==> src/rtl/aes_wb_mailbox_if.sv <==
// rtl/aes_wb_mailbox_if.sv - Wishbone classic bus bundle between the management SoC and the cipher mailbox
interface aes_wb_mailbox_if;
  logic        io_wbs_cyc_i;
  logic        io_wbs_stb_i;
  logic        io_wbs_we_i;
  logic [3:0]  io_wbs_sel_i;
  logic [31:0] io_wbs_adr_i;
  logic [31:0] io_wbs_dat_i;
  logic        io_wbs_ack_o;
  logic [31:0] io_wbs_dat_o;

  modport master (
    output io_wbs_cyc_i, io_wbs_stb_i, io_wbs_we_i, io_wbs_sel_i, io_wbs_adr_i, io_wbs_dat_i,
    input  io_wbs_ack_o, io_wbs_dat_o
  );

  modport slave (
    input  io_wbs_cyc_i, io_wbs_stb_i, io_wbs_we_i, io_wbs_sel_i, io_wbs_adr_i, io_wbs_dat_i,
    output io_wbs_ack_o, io_wbs_dat_o
  );
endinterface

==> src/rtl/aes_wb_mailbox.sv <==
// rtl/aes_wb_mailbox.sv - Wishbone mailbox for the block-cipher core
// Key/input registers, start/valid launch FSM and a 128-bit result FIFO with level irq.
module aes_wb_mailbox #(
  parameter int KEY_W      = 128,
  parameter int FIFO_DEPTH = 4,
  parameter int CNT_W      = $clog2(FIFO_DEPTH) + 1
) (
  input  logic               clock,
  input  logic               reset,
  aes_wb_mailbox_if.slave    wb,
  output logic               core_start,
  output logic               core_mode,
  output logic [KEY_W-1:0]   core_key,
  output logic [127:0]       core_block,
  input  logic               core_valid,
  input  logic [127:0]       core_result,
  output logic               irq
);
  localparam int NK    = KEY_W / 32;
  localparam int PTR_W = $clog2(FIFO_DEPTH);

  typedef enum logic [1:0] {S_IDLE, S_LAUNCH, S_WAIT, S_PUSH} state_t;
  state_t state_q, state_d;

  logic             ack_q;
  logic [31:0]      dat_q;
  logic             mode_q, irq_en_q, err_q, start_pend_q, irq_q;
  logic [31:0]      key_q [NK];
  logic [31:0]      din_q [4];
  logic [127:0]     hold_q;
  logic [127:0]     mem_q [FIFO_DEPTH];
  logic [PTR_W-1:0] rd_ptr_q, wr_ptr_q, wr_idx;
  logic [CNT_W-1:0] count_q, count_d;

  logic [5:0]       word_adr;
  logic [31:0]      wdata;
  logic [3:0]       sel;
  logic             req, wr, rd, busy, locked, empty, full;
  logic             wr_ctrl, wr_stat, start_req, start_ok, start_err, flush, pop, push, irq_en_d;
  logic [31:0]      rdata;
  logic [127:0]     head;
  logic             unused_adr;

  assign word_adr   = wb.io_wbs_adr_i[7:2];
  assign unused_adr = ^{wb.io_wbs_adr_i[31:8], wb.io_wbs_adr_i[1:0]};
  assign wdata      = wb.io_wbs_dat_i;
  assign sel        = wb.io_wbs_sel_i;

  assign req = wb.io_wbs_cyc_i & wb.io_wbs_stb_i & ~ack_q;
  assign wr  = req & wb.io_wbs_we_i;
  assign rd  = req & ~wb.io_wbs_we_i;

  assign busy  = (state_q != S_IDLE);
  // A START accepted but not yet launched already owns the core.
  assign locked = busy | start_pend_q;
  assign empty  = (count_q == '0);
  assign full   = (count_q == CNT_W'(FIFO_DEPTH));

  assign wr_ctrl   = wr & (word_adr == 6'd0) & sel[0];
  assign wr_stat   = wr & (word_adr == 6'd1) & sel[0];
  assign start_req = wr_ctrl & wdata[0];
  assign start_ok  = start_req & ~locked;
  assign start_err = start_req & locked;
  assign flush     = wr_ctrl & wdata[3];
  assign pop       = rd & (word_adr == 6'd19) & ~empty;
  assign irq_en_d  = wr_ctrl ? wdata[2] : irq_en_q;

  assign head   = mem_q[rd_ptr_q];
  assign wr_idx = flush ? '0 : wr_ptr_q;

  assign wb.io_wbs_ack_o = ack_q;
  assign wb.io_wbs_dat_o = dat_q;
  assign core_mode       = mode_q;
  assign irq             = irq_q;

  always_ff @(posedge clock or negedge reset) begin
    if (!reset) state_q <= S_IDLE;
    else        state_q <= state_d;
  end

  always_comb begin
    state_d    = state_q;
    core_start = 1'b0;
    push       = 1'b0;
    unique case (state_q)
      S_IDLE:   if (start_pend_q) state_d = S_LAUNCH;
      S_LAUNCH: begin
        core_start = 1'b1;
        state_d    = S_WAIT;
      end
      S_WAIT:   if (core_valid) state_d = S_PUSH;
      // A full FIFO stalls here; the held result is written once a slot frees.
      S_PUSH:   if (!full || pop || flush) begin
        push    = 1'b1;
        state_d = S_IDLE;
      end
      default:  state_d = S_IDLE;
    endcase
  end

  always_comb begin
    count_d = count_q;
    if (flush)              count_d = push ? CNT_W'(1) : '0;
    else if (push && !pop)  count_d = count_q + 1'b1;
    else if (pop && !push)  count_d = count_q - 1'b1;
  end

  always_comb begin
    rdata = '0;
    if (word_adr == 6'd0) rdata = {29'd0, irq_en_q, mode_q, 1'b0};
    if (word_adr == 6'd1) rdata = {16'd0, 8'(count_q), 3'd0, err_q, 1'b0, full, empty, busy};
    for (int i = 0; i < NK; i++)
      if (word_adr == 6'(4 + i)) rdata = key_q[i];
    for (int i = 0; i < 4; i++)
      if (word_adr == 6'(12 + i)) rdata = din_q[i];
    for (int i = 0; i < 4; i++)
      if (word_adr == 6'(16 + i) && !empty) rdata = head[32*i +: 32];
  end

  always_comb begin
    core_key   = '0;
    core_block = '0;
    for (int i = 0; i < NK; i++) core_key[32*i +: 32] = key_q[i];
    for (int i = 0; i < 4; i++)  core_block[32*i +: 32] = din_q[i];
  end

  always_ff @(posedge clock or negedge reset) begin
    if (!reset) begin
      ack_q        <= 1'b0;
      dat_q        <= '0;
      mode_q       <= 1'b0;
      irq_en_q     <= 1'b0;
      err_q        <= 1'b0;
      start_pend_q <= 1'b0;
      irq_q        <= 1'b0;
      for (int i = 0; i < NK; i++) key_q[i] <= '0;
      for (int i = 0; i < 4; i++)  din_q[i] <= '0;
    end else begin
      ack_q        <= req;
      dat_q        <= rd ? rdata : '0;
      start_pend_q <= start_ok;
      // Computed from next-state values so irq tracks the count in the same cycle.
      irq_q        <= irq_en_d & (count_d != '0);
      if (wr_ctrl) begin
        irq_en_q <= wdata[2];
        if (!locked) mode_q <= wdata[1];
      end
      if (start_err)                err_q <= 1'b1;
      else if (wr_stat && wdata[4]) err_q <= 1'b0;
      for (int i = 0; i < NK; i++)
        if (wr && !locked && word_adr == 6'(4 + i))
          for (int b = 0; b < 4; b++)
            if (sel[b]) key_q[i][8*b +: 8] <= wdata[8*b +: 8];
      for (int i = 0; i < 4; i++)
        if (wr && !locked && word_adr == 6'(12 + i))
          for (int b = 0; b < 4; b++)
            if (sel[b]) din_q[i][8*b +: 8] <= wdata[8*b +: 8];
    end
  end

  always_ff @(posedge clock or negedge reset) begin
    if (!reset) begin
      rd_ptr_q <= '0;
      wr_ptr_q <= '0;
      count_q  <= '0;
      hold_q   <= '0;
      for (int i = 0; i < FIFO_DEPTH; i++) mem_q[i] <= '0;
    end else begin
      count_q <= count_d;
      if (state_q == S_WAIT && core_valid) hold_q <= core_result;
      if (push) mem_q[wr_idx] <= hold_q;
      if (flush) begin
        rd_ptr_q <= '0;
        wr_ptr_q <= push ? PTR_W'(1) : '0;
      end else begin
        if (pop)  rd_ptr_q <= rd_ptr_q + 1'b1;
        if (push) wr_ptr_q <= wr_ptr_q + 1'b1;
      end
    end
  end
endmodule

==> src/flat_wrapper.sv <==
// flat-port wrapper written by rule: the top's interface ports become plain ports
module aes_wb_mailbox_flat 
#(
  parameter int KEY_W      = 128,
  parameter int FIFO_DEPTH = 4,
  parameter int CNT_W      = $clog2(FIFO_DEPTH) + 1
)
  (clock, reset, core_start, core_mode, core_key, core_block, core_valid, core_result, irq, wb_io_wbs_cyc_i, wb_io_wbs_stb_i, wb_io_wbs_we_i, wb_io_wbs_sel_i, wb_io_wbs_adr_i, wb_io_wbs_dat_i, wb_io_wbs_ack_o, wb_io_wbs_dat_o);
  aes_wb_mailbox_if wb_i ();
  input  logic clock;
  input  logic reset;
  output logic core_start;
  output logic core_mode;
  output logic [KEY_W-1:0] core_key;
  output logic [127:0] core_block;
  input  logic core_valid;
  input  logic [127:0] core_result;
  output logic irq;
  input wire logic [$bits(wb_i.io_wbs_cyc_i)-1:0] wb_io_wbs_cyc_i;
  input wire logic [$bits(wb_i.io_wbs_stb_i)-1:0] wb_io_wbs_stb_i;
  input wire logic [$bits(wb_i.io_wbs_we_i)-1:0] wb_io_wbs_we_i;
  input wire logic [$bits(wb_i.io_wbs_sel_i)-1:0] wb_io_wbs_sel_i;
  input wire logic [$bits(wb_i.io_wbs_adr_i)-1:0] wb_io_wbs_adr_i;
  input wire logic [$bits(wb_i.io_wbs_dat_i)-1:0] wb_io_wbs_dat_i;
  output wire logic [$bits(wb_i.io_wbs_ack_o)-1:0] wb_io_wbs_ack_o;
  output wire logic [$bits(wb_i.io_wbs_dat_o)-1:0] wb_io_wbs_dat_o;
  assign wb_i.io_wbs_cyc_i = wb_io_wbs_cyc_i;
  assign wb_i.io_wbs_stb_i = wb_io_wbs_stb_i;
  assign wb_i.io_wbs_we_i = wb_io_wbs_we_i;
  assign wb_i.io_wbs_sel_i = wb_io_wbs_sel_i;
  assign wb_i.io_wbs_adr_i = wb_io_wbs_adr_i;
  assign wb_i.io_wbs_dat_i = wb_io_wbs_dat_i;
  assign wb_io_wbs_ack_o = wb_i.io_wbs_ack_o;
  assign wb_io_wbs_dat_o = wb_i.io_wbs_dat_o;
  aes_wb_mailbox #(.KEY_W(KEY_W), .FIFO_DEPTH(FIFO_DEPTH), .CNT_W(CNT_W)) u_core (.clock(clock), .reset(reset), .wb(wb_i), .core_start(core_start), .core_mode(core_mode), .core_key(core_key), .core_block(core_block), .core_valid(core_valid), .core_result(core_result), .irq(irq));
endmodule
==> config.mk <==
export PLATFORM = ihp-sg13g2
export DESIGN_NAME = aes_wb_mailbox_flat
export DESIGN_NICKNAME = d
export VERILOG_FILES = /design/src/rtl/aes_wb_mailbox_if.sv /design/src/rtl/aes_wb_mailbox.sv /design/src/flat_wrapper.sv
export SDC_FILE = /design/constraint.sdc
export NUM_CORES = 1
export LEC_CHECK = 0
export ABC_AREA = 1
export BUFFER_PORTS_ARGS = -buffer_cell sg13g2_buf_4
export CAP_MARGIN = 20
export CORE_MARGIN = 25
export CORE_UTILIZATION = 28
export CTS_CLUSTER_SIZE = 8
export DETAILED_ROUTE_END_ITERATION = 10
export PLACE_DENSITY = 0.45
export SLEW_MARGIN = 40
export SYNTH_ARGS = -nofsm -noshare
export SYNTH_HDL_FRONTEND = slang
export SYNTH_SLANG_ARGS = --single-unit
==> constraint.sdc <==
create_clock -name clock -period 1.7 [get_ports clock]
set_input_delay 0.425 -clock clock [delete_from_list [all_inputs] [get_ports clock]]
set_output_delay 0.425 -clock clock [all_outputs]
set_load 0.02 [all_outputs]
==> results_tabular.tex, run 1 <==
\begin{tabular}{lr}
\hline
Metric & Value \\
\hline
\multicolumn{2}{l}{\textbf{Drt}} \\
Average vias per placed instance & approximately 6.3 \\
Initial DRC count & roughly 2200 \\
Detailed-route DRC error count & 0 \\
Detail Route Antenna Nets & 0 \\
Number of detailed-routing iterations run before antenna repair & 5 \\
Average detailed-routed wire length per instance & 43.5 um \\
DRT Wirelength & 260 mm \\
Via count of the routed design & 37916 \\
\multicolumn{2}{l}{\textbf{Synthesis}} \\
Seq/Total Area, Yosys & approximately 59\% \\
Cell type contributing the most total cell area after synthesis & sg13g2\_dfrbpq\_1 \\
Post-Syn Instances & 4564 \\
Distinct cell type count of the synthesized netlist & 30 \\
Syn Area/Cell & 17.1 sq um \\
\#FFs+latches synth & 943 \\
Most area-consuming cells after synthesis & sg13g2\_dfrbpq\_1 (59\%), sg13g2\_o21ai\_1 (9.6\%), sg13g2\_nand2\_1 (8.5\%), sg13g2\_a21oi\_1 (4.9\%), sg13g2\_inv\_1 (2.1\%) \\
Post-Syn Nets & 4766 \\
Mapped Area & just under 80000 sq um \\
Total number of yosys warnings & 1 \\
Fraction of post-synthesis cell area in the top cell type by area & approximately 59\% \\
\multicolumn{2}{l}{\textbf{Final layout}} \\
Area used by multi-input combinational logic & about 26000 sq um \\
Fill count & 17206 \\
Area occupied by registers & 46200 sq um \\
Signed area change from the synthesized netlist to the final layout & 36.7\% \\
Core utilization of the finished layout & between 30 and 40\% \\
Antenna diode count & 0 \\
Cell area after layout & 107000 sq um \\
Fraction of layout instances using a drive strength above 1 & 26.0\% \\
Count of nets after finishing & $\sim$6200 \\
\multicolumn{2}{l}{\textbf{Clock network}} \\
Number of CTS-inserted buffers & 167 \\
H-tree depth & 5 \\
TritonCTS Sinks & 943 \\
Latest clock arrival within the worst-skew pair & 430 ps \\
Maximum buffer depth of the clock tree & 4 \\
Clock slew at reported path FFs & 30 ps \\
CTS Hold Buffers Added & 0 \\
TritonCTS clock tree & done \\
Root Driver & sg13g2\_buf\_16 \\
\multicolumn{2}{l}{\textbf{Timing}} \\
Final setup margin & -34.5 ps \\
Post-route clock skew & between 20 and 30 ps \\
Slew at the pin closest to its max-slew limit & 349 ps \\
Worst-case hold slack & 176 ps \\
Final slew viol count & 0 \\
Number of endpoints failing setup at the final stage & 29 \\
Top achievable clock speed & a little under 600 MHz \\
Crit share post-route & 102\% \\
Number of max-fanout violations in the final report & 1 \\
Setup repair after global routing missed its margin & yes \\
Final worst path period need & 1730 ps \\
Final hold violations & 0 \\
Worst relative slew slack & 86.1\% \\
\multicolumn{2}{l}{\textbf{Floorplanning}} \\
Vertical extent of the die & 578 um \\
Num tapcells & 0 \\
Initial Util & 28.2\% \\
I/O pin cnt & 494 \\
Number of placement rows & 139 \\
Die area & 334000 sq um \\
Core ar. & 277000 sq um \\
X dimension of the die & 578 um \\
\multicolumn{2}{l}{\textbf{Placement}} \\
DP Area & 93500 sq um \\
Half-perimeter wire length after placement & 212 mm \\
Quantity of I/O buffers inserted on ports & 467 \\
Final weighted congestion in routability-driven placement & 0.526 \\
Setup Slack @ Placement & -699 ps \\
\multicolumn{2}{l}{\textbf{Min path}} \\
Hold path startpoint & core\_result[30] \\
HP Class & in2reg \\
\multicolumn{2}{l}{\textbf{Flow run}} \\
Count of max-cap constraint violations & 0 \\
\multicolumn{2}{l}{\textbf{Pwr}} \\
Maximum resistive drop on vdd & between 50 and 60 mV \\
Power density of the placed cells & $\sim$740 nW/um\^{}2 \\
Leakage Power & 11500 nW \\
\multicolumn{2}{l}{\textbf{Worst setup path}} \\
Worst setup path category & reg2reg \\
Worst reg2reg startpoint & u\_core.wb.io\_wbs\_ack\_o\$\_DFF\_PN0\_ \\
Critical Path, Cell by Cell & nor2\_2 -> nand3\_1 -> buf\_4 -> nor3\_2 -> nor2\_2 -> nor2\_2 -> nand3\_1 -> nor2\_2 -> buf\_8 -> buf\_8 -> buf\_16 -> buf\_16 -> buf\_1 -> nor2\_2 -> a21oi\_2 \\
Data arrival at the endpoint of the critical path & 2040 ps \\
Slowest stage delay, CP & around 190 ps \\
CP dominant cell by count & sg13g2\_nor2\_2 \\
Critical path startpoint & u\_core.wb.io\_wbs\_ack\_o\$\_DFF\_PN0\_ \\
Required time of the critical path & approximately 2000 ps \\
Kind of launch point of the worst setup path & flip-flop \\
Element type at the critical path end & flip-flop \\
Crit path max-delay cell type & sg13g2\_dfrbpq\_2 \\
Maximum fanout encountered on the critical timing path & 8 \\
\multicolumn{2}{l}{\textbf{Global routing}} \\
Maximum number of pins on one net before global-route repair & 17 \\
All-layer global routing usage & 9.76\% \\
Wire length of the first global-routing pass & 356 mm \\
Overflow after GRT & 0 \\
Number of global-route vias before repair & 38948 \\
Initial antenna violation count & 7 \\
\multicolumn{2}{l}{\textbf{Outcome}} \\
Run status & finished with violations \\
Violated checks & fanout limit, setup timing \\
\hline
\end{tabular}
-- per-layer routing --
metal	up-vias	track usage, %	wire, um
Metal1	18924	-	-
Metal2	18358	23.0	134000
Metal3	620	16.5	120000
Metal4	14	0.158	6020
Metal5	-	0	113
-- sequential cells by signal, indices dropped and copies added, names as in the netlist, 2 cells and up --
signal	count
u_core.count_q	3
u_core.hold_q	128
u_core.core_key	128
u_core.state_q	2
u_core.core_block	128
u_core.wb.io_wbs_dat_o	32
u_core.wr_ptr_q	2
u_core.mem_q	512
u_core.rd_ptr_q	2
-- critical path, delay by kind of cell (launching register included) --
family / cells / cell delay (ps)
flops: 1 / 190
simple gates: 8 / 810
buf+inv: 6 / 570
compound gates: 1 / 50
-- worst paths after layout --
check                                                       end  cells after the start  slack, ps
worst max register to register    u_core.mem_q[252]$_DFFE_PN0P_                     15        -30
min in group asynchronous       u_core.core_key[29]$_DFFE_PN0P_                      1        230
worst min-delay path              u_core.hold_q[30]$_DFFE_PN0P_                      3        180
worst max-delay path              u_core.mem_q[252]$_DFFE_PN0P_                     15        -30
max in group asynchronous         u_core.mem_q[506]$_DFFE_PN0P_                      6        690
worst min register to register    u_core.mem_q[200]$_DFFE_PN0P_                      2        280
-- power by group --
part	switching [W]	total (W)	internal, W
logic	0.00764	0.0140	0.00640
clock network	0.00748	0.0226	0.0152
registers	0.00238	0.0425	0.0401
total	0.0175	0.0791	0.0616
-- cell usage after synthesis --
cell type        number
sg13g2_a21o_1        13
sg13g2_a21oi_1      419
sg13g2_a21oi_2       46
sg13g2_a221oi_1      52
sg13g2_a22oi_1       91
sg13g2_and2_1        10
sg13g2_and3_1         4
sg13g2_and4_1         1
sg13g2_buf_1        183
sg13g2_buf_16        17
sg13g2_buf_2         55
sg13g2_buf_4         83
sg13g2_buf_8         16
sg13g2_dfrbpq_1     943
sg13g2_inv_1        302
sg13g2_inv_4          2
sg13g2_inv_8          1
sg13g2_nand2_1      911
sg13g2_nand2_2       68
sg13g2_nand2b_1      71
sg13g2_nand3_1       85
sg13g2_nand3b_1       3
sg13g2_nand4_1       25
sg13g2_nor2_1       203
sg13g2_nor2_2        59
sg13g2_nor2b_1       31
sg13g2_nor3_1        18
sg13g2_nor3_2         2
sg13g2_nor4_1        21
sg13g2_o21ai_1      829
-- cells by family (layout without fill, tap and decap cells) --
kind of cell / after synthesis / in the layout / share of synthesized area, %
buffers and inverters: 659 / 2074 / 7.52
AND/OR/NAND/NOR: 1512 / 1512 / 15.5
AO/OA/AOI/OAI: 1450 / 1450 / 17.8
flip-flops: 943 / 943 / 59.2
-- final cells by class --
| cell class | count | area share, % |
|---|---|---|
| Timing Repair Buffer | 1591 | 22.9 |
| Multi-Input combinational cell | 2962 | 24.6 |
| Clock inverter | 1 | 0.00510 |
| Clock buffer | 177 | 7.53 |
| Sequential cell | 943 | 43.3 |
| Inverter | 305 | 1.60 |
-- what timing repair did --
action,CTS,global route
pin swaps,15,36
setup buffers,21,55
setup endpoints to repair,399,480
gates resized for setup,92,331
-- layout by cell type (no fill, tap or decap), types with 71 or more instances in the layout --
cell type        Yosys  layout
sg13g2_nor2_2       59      71
sg13g2_a21oi_1     419     410
sg13g2_o21ai_1     829     829
sg13g2_nand2_2      68     109
sg13g2_nor2_1      203     191
sg13g2_buf_4        83     644
sg13g2_buf_2        55     179
sg13g2_nand2b_1     71      71
sg13g2_nand2_1     911     870
sg13g2_nand3_1      85      85
sg13g2_buf_1       183     471
sg13g2_buf_8        16     158
sg13g2_inv_1       302     299
sg13g2_a22oi_1      91      91
sg13g2_dfrbpq_1    943     937
sg13g2_buf_16       17     316
-- metrics by stage --
step	TNS [ps]	total power, W	instances
finish	-274	0.0791	5979
global route	-40070	0.0821	5979
CTS	-253	0.0776	5932
detailed placement	-291590	0.0547	5737
global placement	-270640	0.0545	5733
floorplan	-4080	0.0494	4564
Note: power is estimated with default switching activity, not from simulation.
==> inputs of run 2 (changes only) <==
--- a/config.mk
+++ b/config.mk
@@ -6,13 +6,13 @@
 export NUM_CORES = 1
 export LEC_CHECK = 0
 export ABC_AREA = 1
-export BUFFER_PORTS_ARGS = -buffer_cell sg13g2_buf_4
 export CAP_MARGIN = 20
 export CORE_MARGIN = 25
 export CORE_UTILIZATION = 28
 export CTS_CLUSTER_SIZE = 8
 export DETAILED_ROUTE_END_ITERATION = 10
-export PLACE_DENSITY = 0.45
+export DONT_BUFFER_PORTS = 1
+export PLACE_DENSITY = 0.43
 export SLEW_MARGIN = 40
 export SYNTH_ARGS = -nofsm -noshare
 export SYNTH_HDL_FRONTEND = slang
==> run 2 against run 1 <==
Compared with the run above:
- the run ends with fanout limit unresolved
- critical endpoint is now u_core.wb.io_wbs_dat_o[9]$_DFF_PN0_
- cell area decreased by 11%
- sequential power about the same
- wire length decreased by 2.0%
==> results_tabular.tex, run 2 (synthesis gave the netlist of run 1 again) <==
\begin{tabular}{lr}
\hline
Metric & Value \\
\hline
\multicolumn{2}{l}{\textbf{Final layout}} \\
Fill count & 17764 (+3.2\%) \\
Most frequent cells in the layout & sg13g2\_dfrbpq\_1 (939), sg13g2\_nand2\_1 (910), sg13g2\_o21ai\_1 (829) \\
Core utilization of the finished layout & 34.2\% (-4.3 points) \\
Area used by multi-input combinational logic & 26200 sq um (-0.48\%) \\
Count of nets after finishing & 5603 (-9.2\%) \\
Number of flip-flops under the largest register name & 512 (unchanged) \\
Signed area change from the synthesized netlist to the final layout & 21.6\% \\
Area occupied by registers & 46200 sq um (about the same) \\
Most common cell after layout, fill and taps aside & sg13g2\_dfrbpq\_1 \\
Largest reg by FF count & u\_core.mem\_q \\
Fraction of layout instances using a drive strength above 1 & 17.0\% (-9.0 points) \\
Cell area after layout & 94800 sq um (-11\%) \\
\multicolumn{2}{l}{\textbf{Min path}} \\
Hold path startpoint & core\_result[86] \\
HP Class & in2reg \\
Number of instances on the worst hold path & 2 (-1) \\
End of the worst hold path & u\_core.hold\_q[86]\$\_DFFE\_PN0P\_ \\
\multicolumn{2}{l}{\textbf{Worst setup path}} \\
Crit path max-delay cell type & sg13g2\_nand4\_1 \\
Maximum fanout encountered on the critical timing path & 8 (unchanged) \\
Number of buffers and inverters on the critical path & 5 (-1) \\
Kind of launch point of the worst setup path & flip-flop \\
Capturing point of the worst reg2reg path & u\_core.wb.io\_wbs\_dat\_o[9]\$\_DFF\_PN0\_ \\
Data arrival at the endpoint of the critical path & 1940 ps (-100 ps) \\
Worst reg2reg startpoint & u\_core.rd\_ptr\_q[0]\$\_DFFE\_PN0P\_ \\
Worst setup slack for register-to-register paths & 60 ps (+100 ps) \\
Depth of the worst register-to-register path & 11 (-4) \\
Slowest stage delay, CP & 250 ps (+60 ps) \\
Worst setup path category & reg2reg \\
Crit path max-delay family & buffers and inverters \\
Critical Path, Cell by Cell & buf\_8 -> inv\_8 -> buf\_8 -> buf\_4 -> buf\_1 -> a21oi\_1 -> o21ai\_1 -> a21o\_1 -> nand4\_1 -> nor2\_1 -> nor2\_1 \\
Element type at the critical path end & flip-flop \\
Required time of the critical path & 2000 ps (about the same) \\
\multicolumn{2}{l}{\textbf{Timing}} \\
Worst relative slew slack & 82.1\% (-4.0 points) \\
Setup repair after global routing missed its margin & yes \\
Crit share post-route & 96.2\% (-5.8 points) \\
Final hold violations & 0 (unchanged) \\
Worst-case hold slack & 129 ps (-46.6 ps) \\
Slew at the pin closest to its max-slew limit & 449 ps (+100 ps) \\
Final setup margin & 64.3 ps (+98.8 ps) \\
Number of endpoints failing setup at the final stage & 0 (-100\%) \\
Post-route clock skew & 30.1 ps (+4.18 ps) \\
Top achievable clock speed & 611 MHz (+6.0\%) \\
Number of max-fanout violations in the final report & 1 (unchanged) \\
Final worst path period need & 1640 ps (-98.8 ps) \\
Final slew viol count & 0 (unchanged) \\
\multicolumn{2}{l}{\textbf{Placement}} \\
Half-perimeter wire length after placement & 205 mm (-3.4\%) \\
Quantity of I/O buffers inserted on ports & 0 (-100\%) \\
DP Area & 84800 sq um (-9.4\%) \\
Final weighted congestion in routability-driven placement & 0.531 (+0.89\%) \\
Setup Slack @ Placement & -1110 ps (-411 ps) \\
\multicolumn{2}{l}{\textbf{Outcome}} \\
Violated checks & fanout limit \\
Run status & finished with violations \\
\multicolumn{2}{l}{\textbf{Drt}} \\
Detail Route Antenna Nets & 0 (unchanged) \\
DR WL Metal3 & 118 mm (-1.9\%) \\
Routed length on Metal4 & 6.59 mm (+9.5\%) \\
Via count of the routed design & 36285 (-4.3\%) \\
Average detailed-routed wire length per instance & 47.1 um (+8.2\%) \\
Detailed-route DRC error count & 0 (unchanged) \\
Number of detailed-routing iterations run before antenna repair & 5 (unchanged) \\
DRT Wirelength & 255 mm (-2.0\%) \\
Metal2 wire length & 130 mm (-2.7\%) \\
Initial DRC count & 2186 (-2.3\%) \\
Average vias per placed instance & 6.70 (+5.7\%) \\
\multicolumn{2}{l}{\textbf{Clock network}} \\
H-tree depth & 5 (unchanged) \\
Clock slew at reported path FFs & 30 ps (about the same) \\
TritonCTS clock tree & done \\
Maximum buffer depth of the clock tree & 4 (unchanged) \\
Number of CTS-inserted buffers & 167 (unchanged) \\
TritonCTS Sinks & 943 (unchanged) \\
Root Driver & sg13g2\_buf\_16 \\
Latest clock arrival within the worst-skew pair & 440 ps (about the same) \\
\multicolumn{2}{l}{\textbf{Floorplanning}} \\
Initial Util & 28.2\% (unchanged) \\
Die area & 334000 sq um (unchanged) \\
X dimension of the die & 578 um (unchanged) \\
Number of placement rows & 139 (unchanged) \\
Vertical extent of the die & 578 um (unchanged) \\
Num tapcells & 0 (unchanged) \\
I/O pin cnt & 494 (unchanged) \\
Core ar. & 277000 sq um (unchanged) \\
\multicolumn{2}{l}{\textbf{Pwr}} \\
Maximum resistive drop on vdd & 15.8 mV (-69\%) \\
Power density of the placed cells & 811 nW/um\^{}2 (+9.3\%) \\
Leakage Power & 12000 nW (+4.2\%) \\
Post-layout power & 0.0769 W (-2.8\%) \\
\multicolumn{2}{l}{\textbf{Global routing}} \\
Initial antenna violation count & 23 (+16) \\
Number of global-route vias before repair & 36636 (-5.9\%) \\
All-layer global routing usage & 9.57\% (-0.19 points) \\
Maximum number of pins on one net before global-route repair & 146 (+129) \\
Wire length of the first global-routing pass & 345 mm (-2.9\%) \\
Overflow after GRT & 0 (unchanged) \\
\multicolumn{2}{l}{\textbf{Flow run}} \\
Count of max-cap constraint violations & 0 (unchanged) \\
\hline
\end{tabular}
==> run 2: cell types whose count changed in the layout (fill, tap and decap cells not counted), sizes merged <==
cell / previous run / this run
antennanp: 0 / 4
buf: 1768 / 1152
dlygate4sd3: 0 / 47
==> run 2: what timing repair did <==
| item | CTS | global route |
|---|---|---|
| hold buffers | 35 | 12 |
| endpoints found under the setup margin | 490 | 503 |
| pin swaps | 7 | 34 |
| hold endpoints to repair | 36 | 12 |
| gates resized for setup | 76 | 110 |
| setup buffers | 5 | 25 |
==> run 2: how the worst max path moves through the flow <==
stage,startpoint,end,cells past startpoint
final,u_core.rd_ptr_q[0]$_DFFE_PN0P_,u_core.wb.io_wbs_dat_o[9]$_DFF_PN0_,11
after global routing,u_core.rd_ptr_q[0]$_DFFE_PN0P_,u_core.wb.io_wbs_dat_o[6]$_DFF_PN0_,13
after CTS,u_core.rd_ptr_q[0]$_DFFE_PN0P_,u_core.wb.io_wbs_dat_o[6]$_DFF_PN0_,13
after detailed placement,reset,u_core.hold_q[116]$_DFFE_PN0P_,10
after global placement,reset,u_core.hold_q[114]$_DFFE_PN0P_,10
after floorplan,wb_io_wbs_adr_i[3],u_core.mem_q[155]$_DFFE_PN0P_,15
==> run 2: final cells by class <==
cell class,instances,area share (%)
flip-flops and latches,943,48.7
multi-input cells,2962,27.6
repair buffers,1022,13.4
clock buffers,177,8.47
inverters,305,1.79
diodes,4,0.0230
clock inverters,1,0.00574
==> run 2: where the power goes <==
| part | internal, W | switching [W] |
|---|---|---|
| Combinational | 0.00463 | 0.00716 |
| Sequential | 0.0401 | 0.00238 |
| Clock | 0.0152 | 0.00748 |
| Total | 0.0599 | 0.0170 |
==> run 2: stage by stage <==
step                instances  setup TNS, ps
floorplan                4564          -4080
global placement         5153        -370850
detailed placement       5157        -394530
CTS                      5374              0
global route             5413           -268
finish                   5414              0
==> run 2: routing by layer <==
metal,part of all wire (%),vias to the layer above,global-route usage [%]
Metal1,-,17771,-
Metal2,51,17726,22.6
Metal3,46,756,16.1
Metal4,2.6,32,0.120
Metal5,0.085,-,0
